$ cat config.mk
export PLATFORM = asap7
export DESIGN_NAME = ps2_host_tx
export DESIGN_NICKNAME = d
export VERILOG_FILES = /design/src/rtl/ps2_pkg.sv /design/src/rtl/ps2_line_filter.sv /design/src/rtl/ps2_host_tx.sv
export SDC_FILE = /design/constraint.sdc
export NUM_CORES = 1
export LEC_CHECK = 0
export BUFFER_PORTS_ARGS = -buffer_cell BUFx2_ASAP7_75t_R
export CORE_MARGIN = 2
export CORE_UTILIZATION = 30
export CORNER = WC
export CTS_CLUSTER_DIAMETER = 15
export DETAILED_ROUTE_END_ITERATION = 7
export PLACE_DENSITY = 0.57
export SYNTH_ARGS = -nofsm -noshare
export SYNTH_HDL_FRONTEND = slang
export SYNTH_SLANG_ARGS = --single-unit
$ cat constraint.sdc
# times in ps, capacitances in fF
create_clock -name clk_25MHz -period 690 [get_ports clk_25MHz]
set_clock_uncertainty 5 [all_clocks]
set_input_delay 0 -clock clk_25MHz [delete_from_list [all_inputs] [get_ports clk_25MHz]]
set_output_delay 0 -clock clk_25MHz [all_outputs]
set_load 5 [all_outputs]
$ cat src/rtl/ps2_pkg.sv
// PS/2 shared definitions: FSM states, default timing, parity helper.
// Used by both the host transmitter and the receiver.
package ps2_pkg;

  typedef enum logic [2:0] {
    IDLE,
    INHIBIT,
    RTS,
    SHIFT,
    ACK,
    WAIT_IDLE,
    FAIL
  } ps2_state_t;

  localparam int PS2_INHIBIT_CYCLES = 2600;
  localparam int PS2_START_SETUP    = 25;
  localparam int PS2_TIMEOUT_CYCLES = 375000;
  localparam int PS2_FILTER_LEN     = 8;
  localparam int PS2_WDOG_W         = 19;

  function automatic logic odd_par(
    input logic [7:0] b
  );
    return ~^b;
  endfunction

endpackage

$ cat src/rtl/ps2_line_filter.sv
// Glitch filter for one PS/2 line plus a falling-edge pulse
// on the filtered level.
module ps2_line_filter #(
  parameter int LEN = 8
) (
  input  logic clk_25MHz,
  input  logic clr,
  input  logic line,
  output logic filt,
  output logic fall
);

  logic [LEN-1:0] sr;
  logic           prev;

  always_ff @(posedge clk_25MHz or posedge clr) begin
    if (clr) begin
      sr   <= '1;
      filt <= 1'b1;
      prev <= 1'b1;
    end else begin
      sr   <= {sr[LEN-2:0], line};
      prev <= filt;
      if (&sr)
        filt <= 1'b1;
      else if (~|sr)
        filt <= 1'b0;
    end
  end

  assign fall = prev & ~filt;

endmodule

$ cat src/rtl/ps2_host_tx.sv
// PS/2 host-to-device command transmitter: request-to-send,
// device-clocked shift of data/parity/stop, ACK check, watchdog.
module ps2_host_tx
  import ps2_pkg::*;
#(
  parameter int INHIBIT_CYCLES = PS2_INHIBIT_CYCLES,
  parameter int START_SETUP    = PS2_START_SETUP,
  parameter int TIMEOUT_CYCLES = PS2_TIMEOUT_CYCLES,
  parameter int FILTER_LEN     = PS2_FILTER_LEN
) (
  input  logic       clk_25MHz,
  input  logic       clr,
  input  logic       start,
  input  logic [7:0] din,
  input  logic       PS2C,
  input  logic       PS2D,
  output logic       ps2c_oe,
  output logic       ps2d_oe,
  output logic       busy,
  output logic       done,
  output logic       err
);

  localparam int W = PS2_WDOG_W;
  localparam logic [W-1:0] INH_LAST = W'(INHIBIT_CYCLES - 1);
  localparam logic [W-1:0] SET_LAST = W'(START_SETUP - 1);
  localparam logic [W-1:0] TMO_LAST = W'(TIMEOUT_CYCLES - 1);

  ps2_state_t     state, state_n;
  logic [W-1:0]   cnt, cnt_n;
  logic [3:0]     n, n_n;
  logic [9:0]     sh, sh_n;
  logic           c_oe, c_oe_n;
  logic           d_oe, d_oe_n;
  logic           done_q, done_n;
  logic           c_filt, c_fall;
  logic           d_filt, d_fall_unused;
  logic           wd_run;

  ps2_line_filter #(.LEN(FILTER_LEN)) u_cfilt (
    .clk_25MHz (clk_25MHz),
    .clr       (clr),
    .line      (PS2C),
    .filt      (c_filt),
    .fall      (c_fall)
  );

  ps2_line_filter #(.LEN(FILTER_LEN)) u_dfilt (
    .clk_25MHz (clk_25MHz),
    .clr       (clr),
    .line      (PS2D),
    .filt      (d_filt),
    .fall      (d_fall_unused)
  );

  always_ff @(posedge clk_25MHz or posedge clr) begin
    if (clr) begin
      state  <= IDLE;
      cnt    <= '0;
      n      <= '0;
      sh     <= '0;
      c_oe   <= 1'b0;
      d_oe   <= 1'b0;
      done_q <= 1'b0;
    end else begin
      state  <= state_n;
      cnt    <= cnt_n;
      n      <= n_n;
      sh     <= sh_n;
      c_oe   <= c_oe_n;
      d_oe   <= d_oe_n;
      done_q <= done_n;
    end
  end

  assign wd_run = (state == SHIFT) ||
                  (state == ACK) ||
                  (state == WAIT_IDLE);

  always_comb begin
    state_n = state;
    cnt_n   = cnt;
    n_n     = n;
    sh_n    = sh;
    c_oe_n  = c_oe;
    d_oe_n  = d_oe;
    done_n  = 1'b0;
    unique case (state)
      IDLE: begin
        if (start) begin
          sh_n    = {1'b1, odd_par(din), din};
          c_oe_n  = 1'b1;
          d_oe_n  = 1'b0;
          cnt_n   = '0;
          state_n = INHIBIT;
        end
      end
      INHIBIT: begin
        if (cnt == INH_LAST) begin
          d_oe_n  = 1'b1;
          cnt_n   = '0;
          state_n = RTS;
        end else begin
          cnt_n = cnt + 1'b1;
        end
      end
      RTS: begin
        if (cnt == SET_LAST) begin
          c_oe_n  = 1'b0;
          cnt_n   = '0;
          n_n     = '0;
          state_n = SHIFT;
        end else begin
          cnt_n = cnt + 1'b1;
        end
      end
      SHIFT: begin
        // sh holds {stop, par, data}; bit 0 is next on the wire
        if (c_fall) begin
          d_oe_n = ~sh[0];
          sh_n   = {1'b1, sh[9:1]};
          n_n    = n + 1'b1;
          if (n == 4'd9)
            state_n = ACK;
        end
      end
      ACK: begin
        if (c_fall)
          state_n = d_filt ? FAIL : WAIT_IDLE;
      end
      WAIT_IDLE: begin
        if (c_filt && d_filt) begin
          done_n  = 1'b1;
          state_n = IDLE;
        end
      end
      FAIL: begin
        c_oe_n  = 1'b0;
        d_oe_n  = 1'b0;
        state_n = IDLE;
      end
      default: state_n = IDLE;
    endcase
    // timeout overrides any edge seen in the same cycle
    if (wd_run) begin
      if (cnt != '1)
        cnt_n = cnt + 1'b1;
      if (cnt == TMO_LAST) begin
        state_n = FAIL;
        c_oe_n  = 1'b0;
        d_oe_n  = 1'b0;
        done_n  = 1'b0;
      end
    end
  end

  assign ps2c_oe = c_oe;
  assign ps2d_oe = d_oe;
  assign busy    = (state != IDLE) && (state != FAIL);
  assign done    = done_q;
  assign err     = (state == FAIL);

endmodule

==> impl_metrics.tcl, run 1 <==
set metrics [dict create \
    synth_cell_types 38 \
    synth_warnings 1 \
    n_antenna_cell 0 \
    cp-start-kind "flop" \
    clk_pin_slew_ps 35 \
    die_h_um 17.13 \
    via_count 3746 \
    layout_min_cycle_time_ps 551.5 \
    die-area_um2 293.3 \
    worst_slack_ps 138.5 \
    end_kind "flop" \
    hold_viol_final 0 \
    fin_crit_sh 0.7993 \
    min_from "start" \
    cts_root_buf "BUFx4" \
    worst_pin_slew_ps 205.4 \
    hold_path_class "in -> reg" \
    initial_core_util 0.3052 \
    clock_latency_ps 95 \
    wl_per_cell_um 1.914 \
    io_pins 18 \
    grt_pass1_vias 3504 \
    status "complete, no violations" \
    leakage_nw 631.2 \
    ys_seq_elements 58 \
    relSlewSlack 0.3581 \
    crit_arrival_ps 612 \
    cts_tree "done" \
    drt-initial-drc-count 99 \
    clock_sink_count 58 \
    place_ws_ps 144.5 \
    vdd_ir_drop_max_mv 1.148 \
    power.total_mw 0.2770 \
    hpwlAfterDp_um 779 \
    rsz0062_at_grt "false" \
    max_freq_ghz 1.813 \
    worst_ep_required_time_ps 750 \
    reg2reg_setup_slack_ps 138 \
    routed_wl_um 1072 \
    syn_inst 356 \
    drv_slew 0 \
    overflow 0 \
    cts.repair.resized 0 \
    synthTopCellsByArea "DFFASRHQNx1, XNOR2x2, INVx1" \
    wl_m4_um 86 \
    htreeDepth 3 \
    port-buffer-count 17 \
    setup_tns_ps 0 \
    cp_max_fo 15 \
    core-area_um2 169.4 \
    viasPerCell 6.689 \
    nets 472 \
    ys_async_sr_fraction 1.000 \
    core.rowCount 48 \
    yosysTopAreaCell "DFFASRHQNx1" \
    drv_cap 0 \
    grt_usage 0.04480 \
    gp_congestion 0.5665 \
    clockBufferDepth 2 \
    regToRegStartpoint "cnt[2]" \
    ant_nets 0 \
    syn_area_per_cell_um2 0.1452 \
    grt_pass1_wl_um 1735 \
    synth-seq-area-share 0.4254 \
    drive_gt1_frac 0.3297 \
    m2_length_um 422 \
    synth_top_area_frac 0.4254 \
    setup_violations 0 \
    m3_length_um 538 \
    worstSetupPathType "reg -> reg" \
    netlist_area_um2 51.69 \
    synth_ff_type "DFFASRHQNx1" \
    cellPowerDensity_nw_per_um2 4523 \
    cts_inserted_buffers 9 \
    die_x_um 17.13 \
    fin_util 0.3617 \
    drcViolationCount 0 \
    drt_first_pass_iters 4 \
    area.growth.synth_to_final_pct 18.51 \
    cp-startpoint "cnt[2]" \
    grt_max_degree 40 \
    highest_layer "M5" \
]
==> report_power, final <==
group	total [mW]	internal, mW	switching (mW)
logic	0.111	0.0587	0.0515
clock network	0.0612	0.0271	0.0340
registers	0.105	0.0854	0.0197
total	0.277	0.171	0.105
==> layer usage <==
| layer | global-route usage | up-vias |
|---|---|---|
| M7 | 0 | - |
| M5 | 0.01187 | 0 |
| M1 | - | 1418 |
| M6 | 0 | 0 |
| M2 | 0.09749 | 2111 |
| M3 | 0.09203 | 189 |
| M4 | 0.01571 | 28 |
==> layout by cell type (no fill, tap or decap), types with 3 or more instances in the layout <==
master,n
AO221x2,5
OR4x1,15
BUFx4,9
INVx1,45
OAI21x1,11
NAND2x1,22
OA211x2,12
AO32x1,5
AOI21x1,10
AO21x1,15
AND3x1,10
OA21x2,11
AND2x2,16
XNOR2x2,17
TIEHIx1,58
OR3x1,17
INVx4,3
AO211x2,3
NOR2x1,10
OR2x2,5
AO221x1,6
AND5x1,5
BUFx2,54
DFFASRHQNx1,58
AND4x1,14
==> Yosys cell counts, drive strengths merged, types with 8 or more instances <==
| cell type | n |
|---|---|
| AOI21 | 10 |
| OA211 | 12 |
| NAND2 | 22 |
| AND3 | 10 |
| AND2 | 16 |
| OA21 | 11 |
| OAI21 | 11 |
| OR4 | 17 |
| INV | 46 |
| OR2 | 8 |
| AO221 | 11 |
| OR3 | 17 |
| NOR2 | 11 |
| AO21 | 15 |
| DFFASRHQN | 58 |
| AND4 | 14 |
| XNOR2 | 17 |
| BUF | 19 |
==> through the flow <==
step                      hold WS, ps  area (um2)  instances
after floorplan                -23.86       54.18        413
after global placement          2.092       57.15        514
after detailed placement        2.138       57.15        514
after CTS                       7.656       61.25        560
after global routing            7.682       61.25        560
final                           9.014       61.25        560
==> path summary, 6_finish.rpt <==
kind	end	cells past startpoint
max in group asynchronous	u_cfilt.prev	6
worst max-delay path	cnt[7]	5
worst min register to register	u_cfilt.sr[6]	1
worst max register to register	cnt[7]	5
worst min-delay path	cnt[1]	5
min in group asynchronous	cnt[13]	5
==> registers in the layout, indices dropped and copies added, names as in the netlist, 3 cells and up <==
name and cells:
cnt 19, state 3, u_cfilt.sr 8, n 4
u_dfilt.sr 8, sh 10
==> worst max-delay path, cell delays in order (launching register included) <==
cell and delay [ps]:
DFFASRHQNx1 126, OR5x1 114, OR3x1 72, OR4x2 88
NOR2x2 54, OR2x4 60
==> final cells by class <==
class	instances	area [um2]
clock buffers	10	1.123
clock inverters	6	0.7873
fillers	813	108.1
inverters	46	2.041
multi-input cells	232	26.04
flip-flops and latches	58	21.99
well taps	96	2.799
tie cells	58	2.537
repair buffers	54	3.937
==> cells by family (layout without fill, tap and decap cells) <==
group / after synthesis / count (layout) / synth area share
buf+inv: 65 / 116 / 0.06996
simple gates: 126 / 126 / 0.2350
xor+xnor: 17 / 17 / 0.05275
flops: 58 / 58 / 0.4254
compound gates: 89 / 89 / 0.2161
other cells: 1 / 58 / 0.0008463
==> timing repair <==
item / in CTS / in global routing
hold buffers: 30 / 0
hold endpoints to repair: 49 / 0
setup buffers: 0 / 0
setup endpoints to repair: 0 / 0
Power figures use the tool's default switching activity.
==> run 2: changes to the inputs <==
- ABC_AREA: unset -> 1
- PLACE_DENSITY: 0.57 -> 0.59
- clock period: 690 -> 470 ps (I/O delays scaled with it)
==> run 2 against run 1 <==
Compared with the run above: first-iteration DRC count shrank 52%; register-to-register slack lost 110 ps; setup slack lost 110 ps; critical path type unchanged; global-route usage shrank 0.16 points; synthesized cell count grew 21%; clock-buffer cell count grew 3; utilization grew 0.74 points; routed wire length is essentially flat.
==> impl_metrics.tcl, run 2 <==
set metrics [dict create \
    die-area_um2 313.7 \
    whs_endpoint "ps2c_oe" \
    fin_util 0.3690 \
    crit_slowest_cell "DFFASRHQNx1" \
    end_kind "flop" \
    core-area_um2 183.7 \
    netlist_area_um2 56.41 \
    grt_pass1_wl_um 1802 \
    fill_cells 901 \
    ys_async_sr_fraction 1.000 \
    reg.largest.list "cnt: 19 flops, sh: 10 flops" \
    m2_length_um 455 \
    layout_min_cycle_time_ps 440.8 \
    synth_warnings 1 \
    yosysMostFrequentCell "NOR2x1" \
    netlist_top_cells_count "NOR2x1, INVx1, DFFASRHQNx1" \
    worstRegToRegCells 9 \
    path_delay_family "simple AND/OR/NAND/NOR gates" \
    reg2reg_setup_slack_ps 29 \
    drt-initial-drc-count 48 \
    setup_violations 0 \
    crit_top_cell "NAND2x1" \
    clock_sink_count 58 \
    fin_area_um2 67.80 \
    fin_crit_sh 0.9378 \
    regToRegStartpoint "cnt[3]" \
    clockBufferDepth 2 \
    cp-start-kind "flop" \
    port-buffer-count 17 \
    cp_max_fo 7 \
    area.growth.synth_to_final_pct 20.19 \
    setup_tns_ps 0 \
    worstSetupPathType "reg -> reg" \
    ys_seq_elements 58 \
    worst_ep_required_time_ps 523 \
    crit_arrival_ps 494 \
    viasPerCell 5.956 \
    synthTopCellsByArea "DFFASRHQNx1, NOR2x1, NAND2x1" \
    cts_root_buf "BUFx4" \
    clk_pin_slew_ps 32 \
    relSlewSlack 0.2474 \
    drv_cap 0 \
    initial_core_util 0.3071 \
    leakage_nw 774.6 \
    ant_nets 0 \
    grt_pass1_vias 3821 \
    worst_pin_slew_ps 240.8 \
    worst-path-buf-inv 2 \
    syn_inst 430 \
    drcViolationCount 0 \
    critical_path.cell_chain "BUFx2 -> INVx1 -> NAND2x1 -> NOR2x1 -> NAND2x1 -> NOR3x1 -> AOI21x1 -> NAND2x1 -> OAI21x1" \
    cts_inserted_buffers 9 \
    switching_share 0.2814 \
    final_cell_mix "BUFx2, NOR2x1, INVx1" \
    overflow 0 \
    syn_area_per_cell_um2 0.1312 \
    routed_wl_um 1071 \
    pwr-share-clk 0.467 \
    drive_gt1_frac 0.2554 \
    hpwlAfterDp_um 812.6 \
    htreeDepth 3 \
    hold_viol_final 0 \
    vdd_ir_drop_max_mv 1.119 \
    gp_congestion 0.5534 \
    die_h_um 17.71 \
    slowest_delay_ps 107 \
    drt_first_pass_iters 3 \
    yosysTopAreaCell "DFFASRHQNx1" \
    synth_ff_type "DFFASRHQNx1" \
    layout_commonest_cell "BUFx2" \
    pwr-share-seq 0.437 \
    max_freq_ghz 2.269 \
    min_from "start" \
    io_pins 18 \
    switchingPower_mw 0.05657 \
    clock_latency_ps 91 \
    drv_slew 0 \
    largest_register_ffs 19 \
    cts_tree "done" \
    die_x_um 17.71 \
    nets 568 \
    m3_length_um 536 \
    wl_per_cell_um 1.623 \
    top_register "cnt" \
    r2r_end "n[1]" \
    n_antenna_cell 0 \
    wl_m4_um 49 \
    synth-seq-area-share 0.3898 \
    grt_max_degree 44 \
    core.rowCount 50 \
    grt_usage 0.04320 \
    combPwrFrac 0.095 \
    rsz0062_at_grt "false" \
    power.total_mw 0.2010 \
    placed_cell_area_um2 63.70 \
    highest_layer "M5" \
    whs_path_depth 5 \
    hold_path_class "in -> reg" \
    synth_top_area_frac 0.3898 \
    cellPowerDensity_nw_per_um2 2965 \
    p_int_mw 0.1437 \
    synth_cell_types 31 \
    status "complete, no violations" \
    via_count 3931 \
]
run 2: metrics by stage:
stage               std cells  hold WS, ps  worst slack (ps)
global route              660        1.935             5.577
finish                    660        3.918             29.25
CTS                       658        2.824             2.073
floorplan                 487       -23.86             3.234
detailed placement        614        2.054             5.969
global placement          614        2.268             13.61
run 2: how the worst max path moves through the flow:
stage                     startpoint  depth (start not counted)  slack, ps  endpoint
final                         cnt[3]                          9         29      n[1]
after global routing          cnt[3]                          9          6      n[1]
after CTS                   state[0]                          7          2    cnt[6]
after detailed placement    state[0]                          7          6    cnt[6]
after global placement      state[0]                          7         14    cnt[6]
after floorplan               cnt[0]                          8          3    cnt[0]
run 2: cell families (layout without fill, tap and decap cells):
logic type,Yosys count,count (layout),synth area share
AO/OA/AOI/OAI,93,93,0.1789
XOR/XNOR,20,20,0.05686
other,1,58,0.0007754
flip-flops,58,58,0.3898
buffers and inverters,80,153,0.07315
AND/OR/NAND/NOR,178,178,0.3006
run 2: worst min-delay path, cell delays in order:
cell,delay [ps]
BUFx2,23
BUFx2,29
NAND2x1,25
AND2x2,35
AOI211x1,13
run 2: timing repair:
| item | CTS | global route |
|---|---|---|
| hold buffers | 28 | 0 |
| gates resized for setup | 0 | 2 |
| hold endpoints to repair | 55 | 0 |
| setup buffers | 0 | 2 |
| endpoints found under the setup margin | 0 | 7 |
run 2: layer usage:
metal	global-route usage	vias up
M6	0	0
M7	0	-
M2	0.09849	2218
M3	0.08669	137
M1	-	1555
M4	0.006879	21
M5	0.01783	0
run 2: cell type report:
type	instances	area [um2]	area share
well taps	100	2.916	0.04301
clock buffers	13	1.575	0.02323
flip-flops and latches	58	21.99	0.3243
inverters	65	2.931	0.04323
repair buffers	72	5.365	0.07914
tie cells	58	2.537	0.03742
multi-input cells	291	30.25	0.4462
clock inverters	3	0.2333	0.003441
run 2: power groups by stage:
stage          logic (mW)  clock network [mW]  registers [mW]
3_3_place_gp       0.0159                   0          0.0900
2_1_floorplan      0.0131                   0          0.0899
3_5_place_dp       0.0161                   0          0.0901
4_1_cts            0.0192              0.0960          0.0879
5_1_grt            0.0205              0.0998          0.0881
6_report           0.0192              0.0940          0.0879
==> run 3: changes to the inputs <==
- PLACE_DENSITY: 0.59 -> 0.58
- SYNTH_HIERARCHICAL: unset -> 1
- SYNTH_MINIMUM_KEEP_SIZE: unset -> 0
==> run 3 against run 2 <==
Compared with the run above: utilization is 0.57 points higher; non-clock buffer count is 10 higher; clock-buffer cell count is 1 higher; hold slack better by 4.1 ps; routed wire length is 1.0% lower; via count is 0.97% lower; synthesized cell count is 1.9% lower; combinational power is 11% higher; clock power is 2.4% lower; sequential share of layout area is 0.87 points lower; register-to-register slack worse by 11 ps.
==> impl_metrics.tcl, run 3 <==
set metrics [dict create \
    status "complete, no violations" \
    initial_core_util 0.3107 \
    cts_inserted_buffers 9 \
    drt-initial-drc-count 66 \
    largest_register_ffs 19 \
    path_delay_family "simple AND/OR/NAND/NOR gates" \
    core.rowCount 50 \
    fin_util 0.3747 \
    grt_usage 0.04155 \
    setup_violations 0 \
    drt_first_pass_iters 3 \
    gp_congestion 0.5630 \
    die_x_um 17.87 \
    n_antenna_cell 0 \
    cp-start-kind "flop" \
    clockBufferDepth 2 \
    min_from "PS2C" \
    ant_nets 0 \
    die-area_um2 319.5 \
    whs_path_depth 5 \
    setup_tns_ps 0 \
    register_area_um2 21.99 \
    reg.largest.list "cnt: 19 flops, sh: 10 flops" \
    fill_cells 929 \
    synth_warnings 34 \
    grt_pass1_vias 3744 \
    htreeDepth 3 \
    clk_pin_slew_ps 29 \
    cp_max_fo 12 \
    whs_endpoint "u_cfilt/sr[0]" \
    syn_area_per_cell_um2 0.1369 \
    die_h_um 17.87 \
    fin_crit_sh 0.9613 \
    top_register "cnt" \
    hold_viol_final 0 \
    worst_ep_required_time_ps 526 \
    viasPerCell 5.872 \
    netlist_area_um2 57.75 \
    worstSetupPathType "reg -> reg" \
    cts_root_buf "BUFx4" \
    grt_pass1_wl_um 1747 \
    worst_pin_slew_ps 220.2 \
    path_depth 9 \
    pwr-share-clk 0.475 \
    p_int_mw 0.1372 \
    core-area_um2 185.9 \
    wl_per_cell_um 1.599 \
    worst-path-buf-inv 2 \
    end_kind "flop" \
    fin_cells 663 \
    critical_path.cell_chain "NOR2x2 -> BUFx2 -> AND3x1 -> NAND2x1 -> OAI21x1 -> NAND2x1 -> BUFx6f -> OAI21x1 -> NAND2x2" \
    r2r_end "cnt[12]" \
    regToRegStartpoint "cnt[0]" \
    cellPowerDensity_nw_per_um2 2771 \
    leakage_nw 785.3 \
    final_cell_mix "BUFx2, NOR2x1, DFFASRHQNx1, TIEHIx1, INVx1" \
    syn_inst 422 \
    io_pins 18 \
    reg2reg_setup_slack_ps 18 \
    nets 572 \
    crit_slowest_cell "DFFASRHQNx1" \
    vdd_ir_drop_max_mv 1.107 \
    drv_slew 0 \
    crit_arrival_ps 508 \
    drv_cap 0 \
    max_freq_ghz 2.213 \
    layout_min_cycle_time_ps 451.8 \
    worstRegToRegCells 9 \
    slowest_delay_ps 107 \
    drcViolationCount 0 \
    routed_wl_um 1060 \
    via_count 3893 \
    combPwrFrac 0.110 \
    port-buffer-count 17 \
    multi_input_area_um2 31.42 \
    relSlewSlack 0.3118 \
    hold_path_class "in -> reg" \
    layout_commonest_cell "BUFx2" \
    hpwlAfterDp_um 793.2 \
    switchingPower_mw 0.05507 \
    area.growth.synth_to_final_pct 20.63 \
    clock_sink_count 58 \
    pwr-share-seq 0.414 \
    grt_max_degree 32 \
    drive_gt1_frac 0.3179 \
    switching_share 0.2853 \
    overflow 0 \
    cts_tree "done" \
    dp.cells 610 \
    clock_latency_ps 92 \
    cts.repair.resized 0 \
]
-- run 3: timing repair --
action                     in CTS  in global routing
setup endpoints to repair       0                 12
hold buffers                   28                  1
hold endpoints to repair       62                  1
setup buffers                   0                  9
-- run 3: cell type report --
type | instances | share of cell area
Clock inverter | 1 | 0.001046
Inverter | 63 | 0.04144
Multi-Input combinational cell | 287 | 0.4510
Tap cell | 100 | 0.04186
Timing Repair Buffer | 82 | 0.08895
Sequential cell | 58 | 0.3156
Tie cell | 58 | 0.03642
Clock buffer | 14 | 0.02365
-- run 3: power by group through the flow --
stage	Clock, mW	Combinational (mW)	Sequential, mW
detailed placement	0	0.0181	0.0821
floorplan	0	0.0146	0.0818
CTS	0.0937	0.0212	0.0801
global route	0.0976	0.0227	0.0802
global placement	0	0.0180	0.0820
finish	0.0917	0.0213	0.0800
-- run 3: worst min-delay path, stage by stage --
cell and delay [ps]:
BUFx2 23, BUFx2 26, BUFx2 26, BUFx2 26
BUFx2 26
-- run 3: routing by layer --
layer	GRT usage	up-vias	wire length (um)
M4	0.01142	19	65
M3	0.08276	149	530
M7	0	-	0
M2	0.09237	2175	435
M5	0.01563	0	28
M1	-	1550	-
M6	0	0	0
-- run 3: worst max-delay path by stage --
stage	start	slack (ps)	endpoint
4_1_cts	cnt[0]	10	cnt[7]
3_5_place_dp	cnt[0]	13	cnt[3]
2_1_floorplan	cnt[6]	11	cnt[12]
3_3_place_gp	cnt[8]	23	cnt[4]
6_report	cnt[0]	18	cnt[12]
5_1_grt	cnt[1]	-0.7	cnt[7]
-- run 3: stage by stage --
step | instance area (um2) | setup WS [ps] | power (mW) | hold slack, ps
after floorplan | 60.16 | 11.09 | 0.09642 | -23.86
after global placement | 65.17 | 22.57 | 0.09998 | 2.204
after detailed placement | 65.17 | 13.47 | 0.1002 | 2.338
after CTS | 68.93 | 10.20 | 0.1950 | 1.903
after global routing | 69.66 | -0.7314 | 0.2005 | 0.9080
final | 69.66 | 18.19 | 0.1930 | 8.063
